--- src/rtl/adunare_cla_pipe.sv ---
// Pipelined carry-lookahead adder/subtractor. Each 4-bit group resolves in its own stage
// from the registered carry of the group below; the whole pipeline stalls as one.
module adunare_cla_pipe #(
  parameter int WIDTH = 16
) (
  input  logic             clk,
  input  logic             rst,
  input  logic             in_valid,
  output logic             in_ready,
  input  logic [WIDTH-1:0] x,
  input  logic [WIDTH-1:0] y,
  input  logic             cin,
  input  logic             sub,
  output logic             out_valid,
  input  logic             out_ready,
  output logic [WIDTH-1:0] sum,
  output logic             cout,
  output logic             ovf
);

  localparam int STAGES = WIDTH / 4;

  // Returns {c4, c3, s[3:0]}; every carry is a flat sum of products, no ripple.
  function automatic logic [5:0] cla4(input logic [3:0] a, input logic [3:0] b, input logic c0);
    logic [3:0] g;
    logic [3:0] p;
    logic [4:0] c;
    g    = a & b;
    p    = a ^ b;
    c[0] = c0;
    c[1] = g[0] | (p[0] & c0);
    c[2] = g[1] | (p[1] & g[0]) | (p[1] & p[0] & c0);
    c[3] = g[2] | (p[2] & g[1]) | (p[2] & p[1] & g[0]) | (p[2] & p[1] & p[0] & c0);
    c[4] = g[3] | (p[3] & g[2]) | (p[3] & p[2] & g[1]) | (p[3] & p[2] & p[1] & g[0])
         | (p[3] & p[2] & p[1] & p[0] & c0);
    return {c[4], c[3], p ^ c[3:0]};
  endfunction

  // Sum bits enter at the top and shift down one group per stage, so they deskew themselves.
  function automatic logic [WIDTH-1:0] place(input logic [WIDTH-1:0] prev, input logic [3:0] sg);
    logic [WIDTH-1:0] t;
    t = prev >> 3'd4;
    t[WIDTH-1 -: 4] = sg;
    return t;
  endfunction

  logic [WIDTH-1:0]  opx_q [STAGES];
  logic [WIDTH-1:0]  opx_d [STAGES];
  logic [WIDTH-1:0]  opy_q [STAGES];
  logic [WIDTH-1:0]  opy_d [STAGES];
  logic [WIDTH-1:0]  s_q   [STAGES];
  logic [WIDTH-1:0]  s_d   [STAGES];
  logic [STAGES-1:0] c_q, c_d;
  logic [STAGES-1:0] v_q, v_d;
  logic              ovf_q, ovf_d;
  logic [WIDTH-1:0]  yy;
  logic              c0;
  logic [5:0]        grp;
  logic              stall;

  assign stall     = v_q[STAGES-1] & ~out_ready;
  assign in_ready  = ~stall;
  assign out_valid = v_q[STAGES-1];
  assign sum       = s_q[STAGES-1];
  assign cout      = c_q[STAGES-1];
  assign ovf       = ovf_q;

  // Stage k works on the low group of its operand registers, which are shifted down by one group per stage.
  always_comb begin
    yy       = sub ? ~y : y;
    c0       = sub ? ~cin : cin;
    grp      = cla4(x[3:0], yy[3:0], c0);
    opx_d[0] = x >> 3'd4;
    opy_d[0] = yy >> 3'd4;
    s_d[0]   = place({WIDTH{1'b0}}, grp[3:0]);
    c_d      = {STAGES{1'b0}};
    v_d      = {STAGES{1'b0}};
    c_d[0]   = grp[5];
    v_d[0]   = in_valid & in_ready;
    ovf_d    = grp[4] ^ grp[5];
    for (int k = 1; k < STAGES; k++) begin
      grp      = cla4(opx_q[k-1][3:0], opy_q[k-1][3:0], c_q[k-1]);
      opx_d[k] = opx_q[k-1] >> 3'd4;
      opy_d[k] = opy_q[k-1] >> 3'd4;
      s_d[k]   = place(s_q[k-1], grp[3:0]);
      c_d[k]   = grp[5];
      v_d[k]   = v_q[k-1];
      ovf_d    = grp[4] ^ grp[5];
    end
  end

  // Pipeline registers: synchronous reset, otherwise advance as a whole unless stalled.
  always_ff @(posedge clk) begin
    if (rst) begin
      v_q   <= {STAGES{1'b0}};
      c_q   <= {STAGES{1'b0}};
      ovf_q <= 1'b0;
      for (int k = 0; k < STAGES; k++) begin
        opx_q[k] <= {WIDTH{1'b0}};
        opy_q[k] <= {WIDTH{1'b0}};
        s_q[k]   <= {WIDTH{1'b0}};
      end
    end else if (!stall) begin
      v_q   <= v_d;
      c_q   <= c_d;
      ovf_q <= ovf_d;
      for (int k = 0; k < STAGES; k++) begin
        opx_q[k] <= opx_d[k];
        opy_q[k] <= opy_d[k];
        s_q[k]   <= s_d[k];
      end
    end
  end

endmodule

--- config.mk ---
export PLATFORM = asap7
export DESIGN_NAME = adunare_cla_pipe
export DESIGN_NICKNAME = d
export VERILOG_FILES = /design/src/rtl/adunare_cla_pipe.sv
export SDC_FILE = /design/constraint.sdc
export NUM_CORES = 1
export LEC_CHECK = 0
export BUFFER_PORTS_ARGS = -buffer_cell BUFx2_ASAP7_75t_R
export CAP_MARGIN = 20
export CORE_MARGIN = 2
export CORE_UTILIZATION = 30
export CORNER = WC
export CTS_CLUSTER_SIZE = 16
export DETAILED_ROUTE_END_ITERATION = 8
export GPL_TIMING_DRIVEN = 0
export RECOVER_POWER = 100
export SLEW_MARGIN = 20
export SYNTH_ARGS = -nofsm -noshare
export SYNTH_HDL_FRONTEND = slang
export SYNTH_SLANG_ARGS = --single-unit
--- constraint.sdc ---
# times in ps, capacitances in fF
create_clock -name clk -period 500 [get_ports clk]
set_input_delay 50 -clock clk [delete_from_list [all_inputs] [get_ports clk]]
set_output_delay 50 -clock clk [all_outputs]
set_load 3 [all_outputs]
==> results.md, run 1 <==
* Status: finished, final reports clean
* Slack of the worst reg-to-reg path at 53 ps
* CP Class: input pin to flop
* Final core utilization at 34.69%
* Die area at 376.3 sq um
* Hold worst-path end: v_q[3]
* Residual DRC count at 0
* Final setup fails at 0
* Fillers at 1,129
* Fmax at 2.110 GHz
* Fin crit share at 94.78%
* CTS tree: done
* Post-synth top area cell: DFFHQNx1
* Setup TNS at 0 ps
* Max-Cap Viols at 0
* Worst-Skew Late Latency at 97 ps
* Row count at 56
* Placer Congestion at 0.5578
* CP max FO at 10
* DR vias/cell at 5.917
* Top_reg_cell synth: DFFHQNx1
* Total wire length at 1334 microns
* Buf/Inv on CP at 5
* CP max stage cell: FAx1
* Diodes inserted at 0
* Clock buffer depth at 2
* Reg2reg path depth at 8
* Clk sinks at 97
* Largest net degree at the start of global routing at 15
* Worst slew pin tran at 120.7 ps
* 1st-iter DRT viols at 117
* Worst EP arrival at 551 ps
* HPWL after detailed placement at 1033 microns
* First-pass GRT wire length at 2069 microns
* Core area at 231.9 sq um
* Port Buffer Count at 57
* Worst-case vdd ir drop at 1356 uV
* Starting Density at 30.68%
* Wire length on M3 at 584 microns
* DR vias at 4,402
* IO Pins at 58
* R2R Path End: s_q[1][15]
* Post-route design area at 80.44 sq um
* Max_slew headroom at 62.29%
* Drt pass-1 iters at 4
* Cell Area, Placed at 78.56 sq um
* WP depth at 10
* #FFs+latches synth at 97
* Area occupied by multi-input gates at 31.01 sq um
* Post-cts sizing count at 0
* Most frequent cells in the layout: BUFx2, DFFHQNx1, OA211x2
* Post-Syn Area at 71.14 sq um
* RR Startpoint: c_q[0]
* Syn_nets at 604
* Cell mode on critical path: BUFx2
* Final antenna-violating net count at 0
* Area Growth Syn to Fin at 13.08%
* Vert. Die Dim at 19.40 microns
* Min Tclk post-route at 473.9 ps
* Synth unique cells at 28
* Most common cell after layout, fill and taps aside: BUFx2
* Layout cell share with drive strength beyond 1 at 54.11%
* Power per Cell Area at 4888 nW/um^2
* Async S/R FF share, synth at 0%
* Synth warn at 1
* Slew Viols, Final at 0
* Critical path endpoint category: flop
* RSZ-0062 raised after global routing: false
* Clock root buffer master: BUFx4
* CTS buffer count at 9
* Crit-path cells: BUFx2, BUFx2, BUFx2, XOR2x2, FAx1, INVx1, FAx1, NAND2x1, OA211x2, BUFx2
* Family with the most delay on the worst path: buffers and inverters
* Crit. Startpoint: sub
* WP data required at 577 ps
* Storage element area at 28.29 sq um
* Total grt overflow at 0
* Post-CTS setup buffers at 0
* M2 Wirelength at 597 microns
* DR WL/cell at 1.793 microns
* Slowest stage delay, CP at 81 ps
* Final Hold Fails at 0
* Clk slew on worst S/H paths at 41 ps
* Fin nets at 675
* Worst Hold Class: input pin to flop
* Hold_buf cts at 2
* Synth top area cells: DFFHQNx1, OA211x2, BUFx2
* CP startpoint kind: input pin
* Synth top area share at 39.76%
* H-tree Lvls at 3
* Vias in the first global route at 3,905
* Highest Signal Layer: M5
* Synthesized area per cell at 0.1279 sq um
* Hold Path Origin: rst
* Pwr Total at 393.1 uW
* P_leak at 1.005 uW
* Clk_skew at 7.815 ps
* Die W at 19.40 microns
* Total GRT Usage at 4.336%
* Hold Slack at 19.44 ps
* Gate count of the mapped netlist at 556
* M4 wire length at 100 microns
* Hold Path Depth at 4
* Sequential element share of the synthesized area at 39.76%
layer usage:
metal	vias to the layer above	track usage [%]
M1	1837	-
M2	2358	10.27
M3	170	7.587
M4	37	2.103
M5	0	1.367
M6	0	0
M7	-	0
per-stage QoR:
stage               cells  worst slack, ps
floorplan             556            26.24
global placement      725           -51.34
detailed placement    725           -50.50
CTS                   743            21.58
global route          744            2.581
finish                744            26.12
Yosys cell counts, types with 2 or more instances:
master	n
MAJx2	12
OA211x2	88
OR3x1	5
NOR2x1	5
DFFHQNx1	97
XNOR2x2	16
OR2x2	11
BUFx2	109
NAND2x1	79
AND2x2	4
AOI21x1	2
BUFx3	6
XOR2x2	15
AO221x1	3
FAx1	10
AO21x1	5
OAI21x1	2
OAI22x1	6
INVx1	72
logic make-up (layout without fill, tap and decap cells):
logic type               Yosys count  count (layout)  synth area share (%)
flip-flops                        97              97                 39.76
AND/OR/NAND/NOR                  109             109                 13.63
adder cells (fa/ha/maj)           22              22                 5.083
AO/OA/AOI/OAI                    108             108                 17.89
buffers and inverters            189             265                 16.64
XOR/XNOR                          31              31                 6.989
worst register-to-register path, stage by stage (launching register included):
cell and delay [ps]:
DFFHQNx1 103, MAJx2 52, MAJx2 43, MAJx2 42
INVx1 21, FAx1 72, NAND2x1 28, OA211x2 41
BUFx2 26
registers in the layout, indices dropped and copies added (netlist names):
register,count
c_q,4
opy_q,24
ovf,1
s_q,40
opx_q,24
v_q,4
power breakdown:
group          switching (uW)  internal, uW
Combinational            32.5          48.2
Clock                    56.7          46.5
Sequential               9.04           199
Total                    98.3           294
final cells by class:
class / instances / share of cell area (%)
Inverter: 73 / 4.006
Buffer: 116 / 10.62
Timing Repair Buffer: 60 / 5.438
Sequential cell: 97 / 35.16
Multi-Input combinational cell: 270 / 38.55
Clock buffer: 15 / 2.066
Tap cell: 112 / 4.060
Clock inverter: 1 / 0.09063
how the worst max path moves through the flow:
stage / end / slack (ps)
2_1_floorplan: s_q[0][14] / 26
3_3_place_gp: s_q[0][13] / -51
3_5_place_dp: s_q[0][13] / -51
4_1_cts: in_ready / 22
5_1_grt: in_ready / 3
6_report: s_q[0][13] / 26
Note: power is estimated with default switching activity, not from simulation.
==> run 2, diff against run 1 <==
--- a/config.mk
+++ b/config.mk
@@ -6,5 +6,5 @@
 export NUM_CORES = 1
 export LEC_CHECK = 0
-export BUFFER_PORTS_ARGS = -buffer_cell BUFx2_ASAP7_75t_R
+export BUFFER_PORTS_ARGS = -buffer_cell BUFx4_ASAP7_75t_R
 export CAP_MARGIN = 20
 export CORE_MARGIN = 2
==> constraint.sdc (replaced) <==
# times in ps, capacitances in fF
create_clock -name clk -period 500 [get_ports clk]
set_input_delay 100 -clock clk [delete_from_list [all_inputs] [get_ports clk]]
set_output_delay 100 -clock clk [all_outputs]
set_load 3 [all_outputs]
==> results.md, run 2 (same netlist as run 1, synthesis figures left out) <==
* Min Tclk post-route at 470.7 ps (was 473.9 ps)
* Final Hold Fails at 0 (unchanged)
* Combinational share of power at 21.9% (was 20.7%)
* Core area at 231.9 sq um (unchanged)
* Clock buffer depth at 2 (unchanged)
* Drt pass-1 iters at 3 (was 4)
* Largest net degree at the start of global routing at 16 (was 15)
* CP Class: input pin to flop (unchanged)
* Placer Congestion at 0.5635 (was 0.5578)
* Residual DRC count at 0 (unchanged)
* Area Growth Syn to Fin at 15.31% (was 13.08%)
* Max-Cap Viols at 0 (unchanged)
* CTS tree: done (unchanged)
* Row count at 56 (unchanged)
* Vert. Die Dim at 19.40 microns (unchanged)
* Fin crit share at 94.13% (was 94.78%)
* Worst-Skew Late Latency at 99 ps (was 97 ps)
* Vias in the first global route at 4,323 (was 3,905)
* Fin nets at 673 (was 675)
* Clk slew on worst S/H paths at 45 ps (was 41 ps)
* IO Pins at 58 (unchanged)
* Worst Hold Class: input pin to flop (unchanged)
* NetSw at 101.5 uW (was 98.29 uW)
* Most frequent cells in the layout: BUFx2, DFFHQNx1, OA211x2 (unchanged)
* Worst-case vdd ir drop at 1334 uV (was 1356 uV)
* RSZ-0062 raised after global routing: false (unchanged)
* Hold Path Depth at 2 (was 4)
* Max_slew headroom at 62.69% (was 62.29%)
* Diodes inserted at 0 (unchanged)
* Switching part of the total at 25.94% (was 25.00%)
* Worst slew pin tran at 119.4 ps (was 120.7 ps)
* 1st-iter DRT viols at 130 (was 117)
* Most common cell after layout, fill and taps aside: BUFx2 (unchanged)
* Total grt overflow at 0 (unchanged)
* CP max FO at 10 (unchanged)
* Most flops, register: s_q (unchanged)
* Internal at 288.9 uW (was 293.8 uW)
* DR vias/cell at 6.171 (was 5.917)
* Total GRT Usage at 4.486% (was 4.336%)
* Pwr Total at 391.5 uW (was 393.1 uW)
* CTS buffer count at 9 (unchanged)
* Biggest regs: s_q: 40 flops, opx_q: 24 flops, opy_q: 24 flops (unchanged)
* Clk_skew at 8.134 ps (was 7.815 ps)
* Final setup fails at 0 (unchanged)
* Power per Cell Area at 4772 nW/um^2 (was 4888 nW/um^2)
* Reg2reg path depth at 8 (unchanged)
* HPWL after detailed placement at 1085 microns (was 1033 microns)
* Clk sinks at 97 (unchanged)
* Post-cts sizing count at 0 (unchanged)
* Port Buffer Count at 57 (unchanged)
* Max reg flops at 40 (unchanged)
* Fmax at 2.125 GHz (was 2.110 GHz)
* WP data required at 578 ps (was 577 ps)
* M2 Wirelength at 586 microns (was 597 microns)
* Share of power burned in the clock network at 24.8% (was 26.3%)
* Wire length on M3 at 616 microns (was 584 microns)
* Die area at 376.3 sq um (unchanged)
* Status: finished, final reports clean (unchanged)
* Die W at 19.40 microns (unchanged)
* Slew Viols, Final at 0 (unchanged)
* Hold Slack at 19.11 ps (was 19.44 ps)
* Layout cell share with drive strength beyond 1 at 53.90% (was 54.11%)
* Worst EP arrival at 549 ps (was 551 ps)
* Critical path endpoint category: flop (unchanged)
* Flop pwr share at 53.3% (was 53.0%)
* Total wire length at 1374 microns (was 1334 microns)
* Hold_buf cts at 0 (was 2)
* DR WL/cell at 1.854 microns (was 1.793 microns)
* First-pass GRT wire length at 2179 microns (was 2069 microns)
* H-tree Lvls at 3 (unchanged)
* CP startpoint kind: input pin (unchanged)
* M4 wire length at 110 microns (was 100 microns)
* Starting Density at 30.68% (unchanged)
* DR vias at 4,573 (was 4,402)
* Final antenna-violating net count at 0 (unchanged)
* Clock root buffer master: BUFx4 (unchanged)
* P_leak at 1.067 uW (was 1.005 uW)
## run 2: changes by cell type in the layout (fill, tap and decap cells not counted), sizes merged
cell	delta
BUF	-6
INV	+3
## run 2: final cells by class
class / count / area [sq um]
clock inverters: 4 / 0.3208
well taps: 112 / 3.266
fillers: 1069 / 149.9
plain buffers: 115 / 8.719
clock buffers: 11 / 1.239
repair buffers: 59 / 5.963
flip-flops and latches: 97 / 28.29
multi-input cells: 270 / 31.01
inverters: 73 / 3.222
## run 2: worst max-delay path, stage by stage
cell	delay, ps
BUFx4	38
BUFx6f	36
BUFx12f	35
XOR2x2	45
FAx1	65
INVx1	41
FAx1	84
NAND2x1	32
OA211x2	42
BUFx2	26
## run 2: timing repair
action                     CTS  global route
setup endpoints to repair    1             1
gates cloned                 0             0
setup buffers                2             0
pin swaps                    1             0
## run 2: layer usage
metal | track usage [%] | vias up | part of all wire, %
M1 | - | 1831 | -
M7 | 0 | - | 0
M2 | 10.16 | 2494 | 43
M3 | 8.299 | 205 | 45
M6 | 0 | 0 | 0
M5 | 1.513 | 0 | 4.4
M4 | 2.022 | 43 | 8.0
## run 2: path summary, 6_finish.rpt
check         start         end  slack, ps
max             sub  s_q[0][13]         29
min             rst      v_q[3]         19
max reg2reg  c_q[0]  s_q[1][15]         49
min reg2reg  c_q[3]      c_q[3]         76
## run 2: power by group through the flow
stage          clock network (uW)  registers, uW  logic (uW)
6_report                     97.0            209        85.9
3_3_place_gp                    0            216        85.3
2_1_floorplan                   0            215        68.9
4_1_cts                      98.5            209        86.4
5_1_grt                       104            209        90.4
3_5_place_dp                    0            216        86.1
## run 2: per-stage QoR
step	area, sq um	worst slack (ps)	std cells	util (%)	TNS [ps]
3_3_place_gp	80.45	-76.15	725	34.70	-142.6
3_5_place_dp	80.45	-78.19	725	34.70	-147.5
5_1_grt	82.03	18.16	741	35.37	0
2_1_floorplan	71.37	3.490	556	-	0
6_report	82.03	29.33	741	35.37	0
4_1_cts	82.16	4.111	742	35.43	0
==> run 3, diff against run 2 <==
==> constraint.sdc (replaced) <==
# times in ps, capacitances in fF
create_clock -name clk -period 500 [get_ports clk]
set_input_delay 50 -clock clk [delete_from_list [all_inputs] [get_ports clk]]
set_output_delay 50 -clock clk [all_outputs]
set_load 3 [all_outputs]
==> results.md, run 3 (same netlist as run 1, synthesis figures left out) <==
* Storage element area at 28.29 sq um (unchanged)
* Largest net degree at the start of global routing at 16 (unchanged)
* Final antenna-violating net count at 0 (unchanged)
* Wire length on M3 at 619 microns (was 616 microns)
* Residual DRC count at 0 (unchanged)
* Worst slew pin tran at 116.1 ps (was 119.4 ps)
* HPWL after detailed placement at 1068 microns (was 1085 microns)
* Most flops, register: s_q (unchanged)
* Layout cell share with drive strength beyond 1 at 54.11% (was 53.90%)
* CP max stage cell: DFFHQNx1 (was FAx1)
* Max reg flops at 40 (unchanged)
* Critical path endpoint category: primary output (was flop)
* Die W at 19.40 microns (unchanged)
* Total GRT Usage at 4.432% (was 4.486%)
* Total grt overflow at 0 (unchanged)
* Area Growth Syn to Fin at 16.03% (was 15.31%)
* CP max FO at 10 (unchanged)
* Fillers at 1,107 (was 1,069)
* Placer Congestion at 0.5722 (was 0.5635)
* First-pass GRT wire length at 2143 microns (was 2179 microns)
* Clk slew on worst S/H paths at 43 ps (was 45 ps)
* Clock buffer depth at 2 (unchanged)
* Setup TNS at 0 ps (unchanged)
* Worst EP arrival at 417 ps (was 549 ps)
* Biggest regs: s_q: 40 flops, opx_q: 24 flops, opy_q: 24 flops (unchanged)
* DR vias at 4,535 (was 4,573)
* Crit-path cells: NOR2x2, INVx3, BUFx6f, BUFx3, BUFx4 (was BUFx4, BUFx6f, BUFx12f, XOR2x2, FAx1, INVx1, FAx1, NAND2x1, OA211x2, BUFx2)
* Post-route design area at 82.54 sq um (was 82.03 sq um)
* Buf/Inv on CP at 4 (was 5)
* Worst Hold Class: input pin to flop (unchanged)
* Core area at 231.9 sq um (unchanged)
* CTS tree: done (unchanged)
* Final Hold Fails at 0 (unchanged)
* Die area at 376.3 sq um (unchanged)
* Power per Cell Area at 5016 nW/um^2 (was 4772 nW/um^2)
* Final core utilization at 35.59% (was 35.37%)
* 1st-iter DRT viols at 92 (was 130)
* Fin crit share at 93.40% (was 94.13%)
* H-tree Lvls at 3 (unchanged)
* Fmax at 2.141 GHz (was 2.125 GHz)
* Clk sinks at 97 (unchanged)
* Max-Cap Viols at 0 (unchanged)
* Starting Density at 30.68% (unchanged)
* DR WL/cell at 1.840 microns (was 1.854 microns)
* Vert. Die Dim at 19.40 microns (unchanged)
* Post-cts sizing count at 0 (unchanged)
* M4 wire length at 111 microns (was 110 microns)
* Placed insts at 725 (unchanged)
* Diodes inserted at 0 (unchanged)
* Post-Layout Cell Count at 744 (was 741)
* Drt pass-1 iters at 4 (was 3)
* Status: finished, final reports clean (unchanged)
* RSZ-0062 raised after global routing: false (unchanged)
* CTS buffer count at 9 (unchanged)
* P_leak at 1.076 uW (was 1.067 uW)
* Highest Signal Layer: M5 (unchanged)
* CP Class: flop to primary output (was input pin to flop)
* Clk_skew at 7.324 ps (was 8.134 ps)
* Worst-Skew Late Latency at 97 ps (was 99 ps)
* Min Tclk post-route at 467.0 ps (was 470.7 ps)
* Most common cell after layout, fill and taps aside: BUFx2 (unchanged)
* DR vias/cell at 6.095 (was 6.171)
* Row count at 56 (unchanged)
* Cell Area, Placed at 80.22 sq um (was 80.45 sq um)
* Slew Viols, Final at 0 (unchanged)
* Port Buffer Count at 57 (unchanged)
* Total wire length at 1369 microns (was 1374 microns)
* M2 Wirelength at 580 microns (was 586 microns)
* Pre-CTS setup slack at -65.61 ps (was -78.19 ps)
* Vias in the first global route at 4,174 (was 4,323)
* CP startpoint kind: flop (was input pin)
* Final worst setup slack at 32.98 ps (was 29.33 ps)
* WP data required at 450 ps (was 578 ps)
* Most frequent cells in the layout: BUFx2, DFFHQNx1, OA211x2 (unchanged)
* Slowest stage delay, CP at 100 ps (was 84 ps)
* Worst-case vdd ir drop at 1702 uV (was 1334 uV)
* IO Pins at 58 (unchanged)
* Clock root buffer master: BUFx4 (unchanged)
* Family with the most delay on the worst path: buffers and inverters (unchanged)
* Final setup fails at 0 (unchanged)
* Area occupied by multi-input gates at 31.01 sq um (unchanged)
* Max_slew headroom at 63.71% (was 62.69%)
* Fin nets at 675 (was 673)
run 3: cell count changes in the layout (fill, tap and decap cells not counted), sizes merged:
| cell | before | now |
|---|---|---|
| BUF | 185 | 190 |
| INV | 77 | 75 |
run 3: final cells by class:
type,instances,area share (%)
Buffer,116,10.39
Clock buffer,14,2.420
Clock inverter,2,0.1766
Inverter,73,3.904
Multi-Input combinational cell,270,37.57
Sequential cell,97,34.27
Tap cell,112,3.957
Timing Repair Buffer,60,7.313
run 3: worst paths after layout:
check,depth (start not counted),to,start,slack [ps]
worst min register to register,1,c_q[3],c_q[3],76
worst max-delay path,5,in_ready,v_q[3],33
worst min-delay path,3,v_q[0],in_valid,19
worst max register to register,8,s_q[1][15],c_q[0],52
run 3: through the flow:
stage / hold slack (ps) / total power, uW
2_1_floorplan: 41.32 / 283.2
3_3_place_gp: 76.95 / 300.7
3_5_place_dp: 76.79 / 301.7
4_1_cts: 15.86 / 416.6
5_1_grt: 13.72 / 426.3
6_report: 19.41 / 414.0
run 3: routing by layer:
layer,track usage (%),vias to the layer above
M3,8.322,215
M6,0,0
M7,0,-
M2,9.978,2441
M4,1.961,42
M1,-,1837
M5,1.419,0
run 3: tightest hold or removal path: cells and delay by family:
family,cells,cell delay (ps)
AOI/OAI and AO/OA,1,30
and+or+nand+nor,1,27
buffers and inverters,1,35
run 3: where the power goes:
| group | switching (uW) | internal (uW) | total (uW) |
|---|---|---|---|
| combinational | 32.9 | 51.7 | 85.4 |
| sequential | 9.21 | 199 | 209 |
| clock | 58.9 | 61.1 | 120 |
run 3: timing repair:
item	in CTS	in global routing
setup endpoints to repair	0	1
hold endpoints to repair	1	0
hold buffers	2	0
setup buffers	0	1
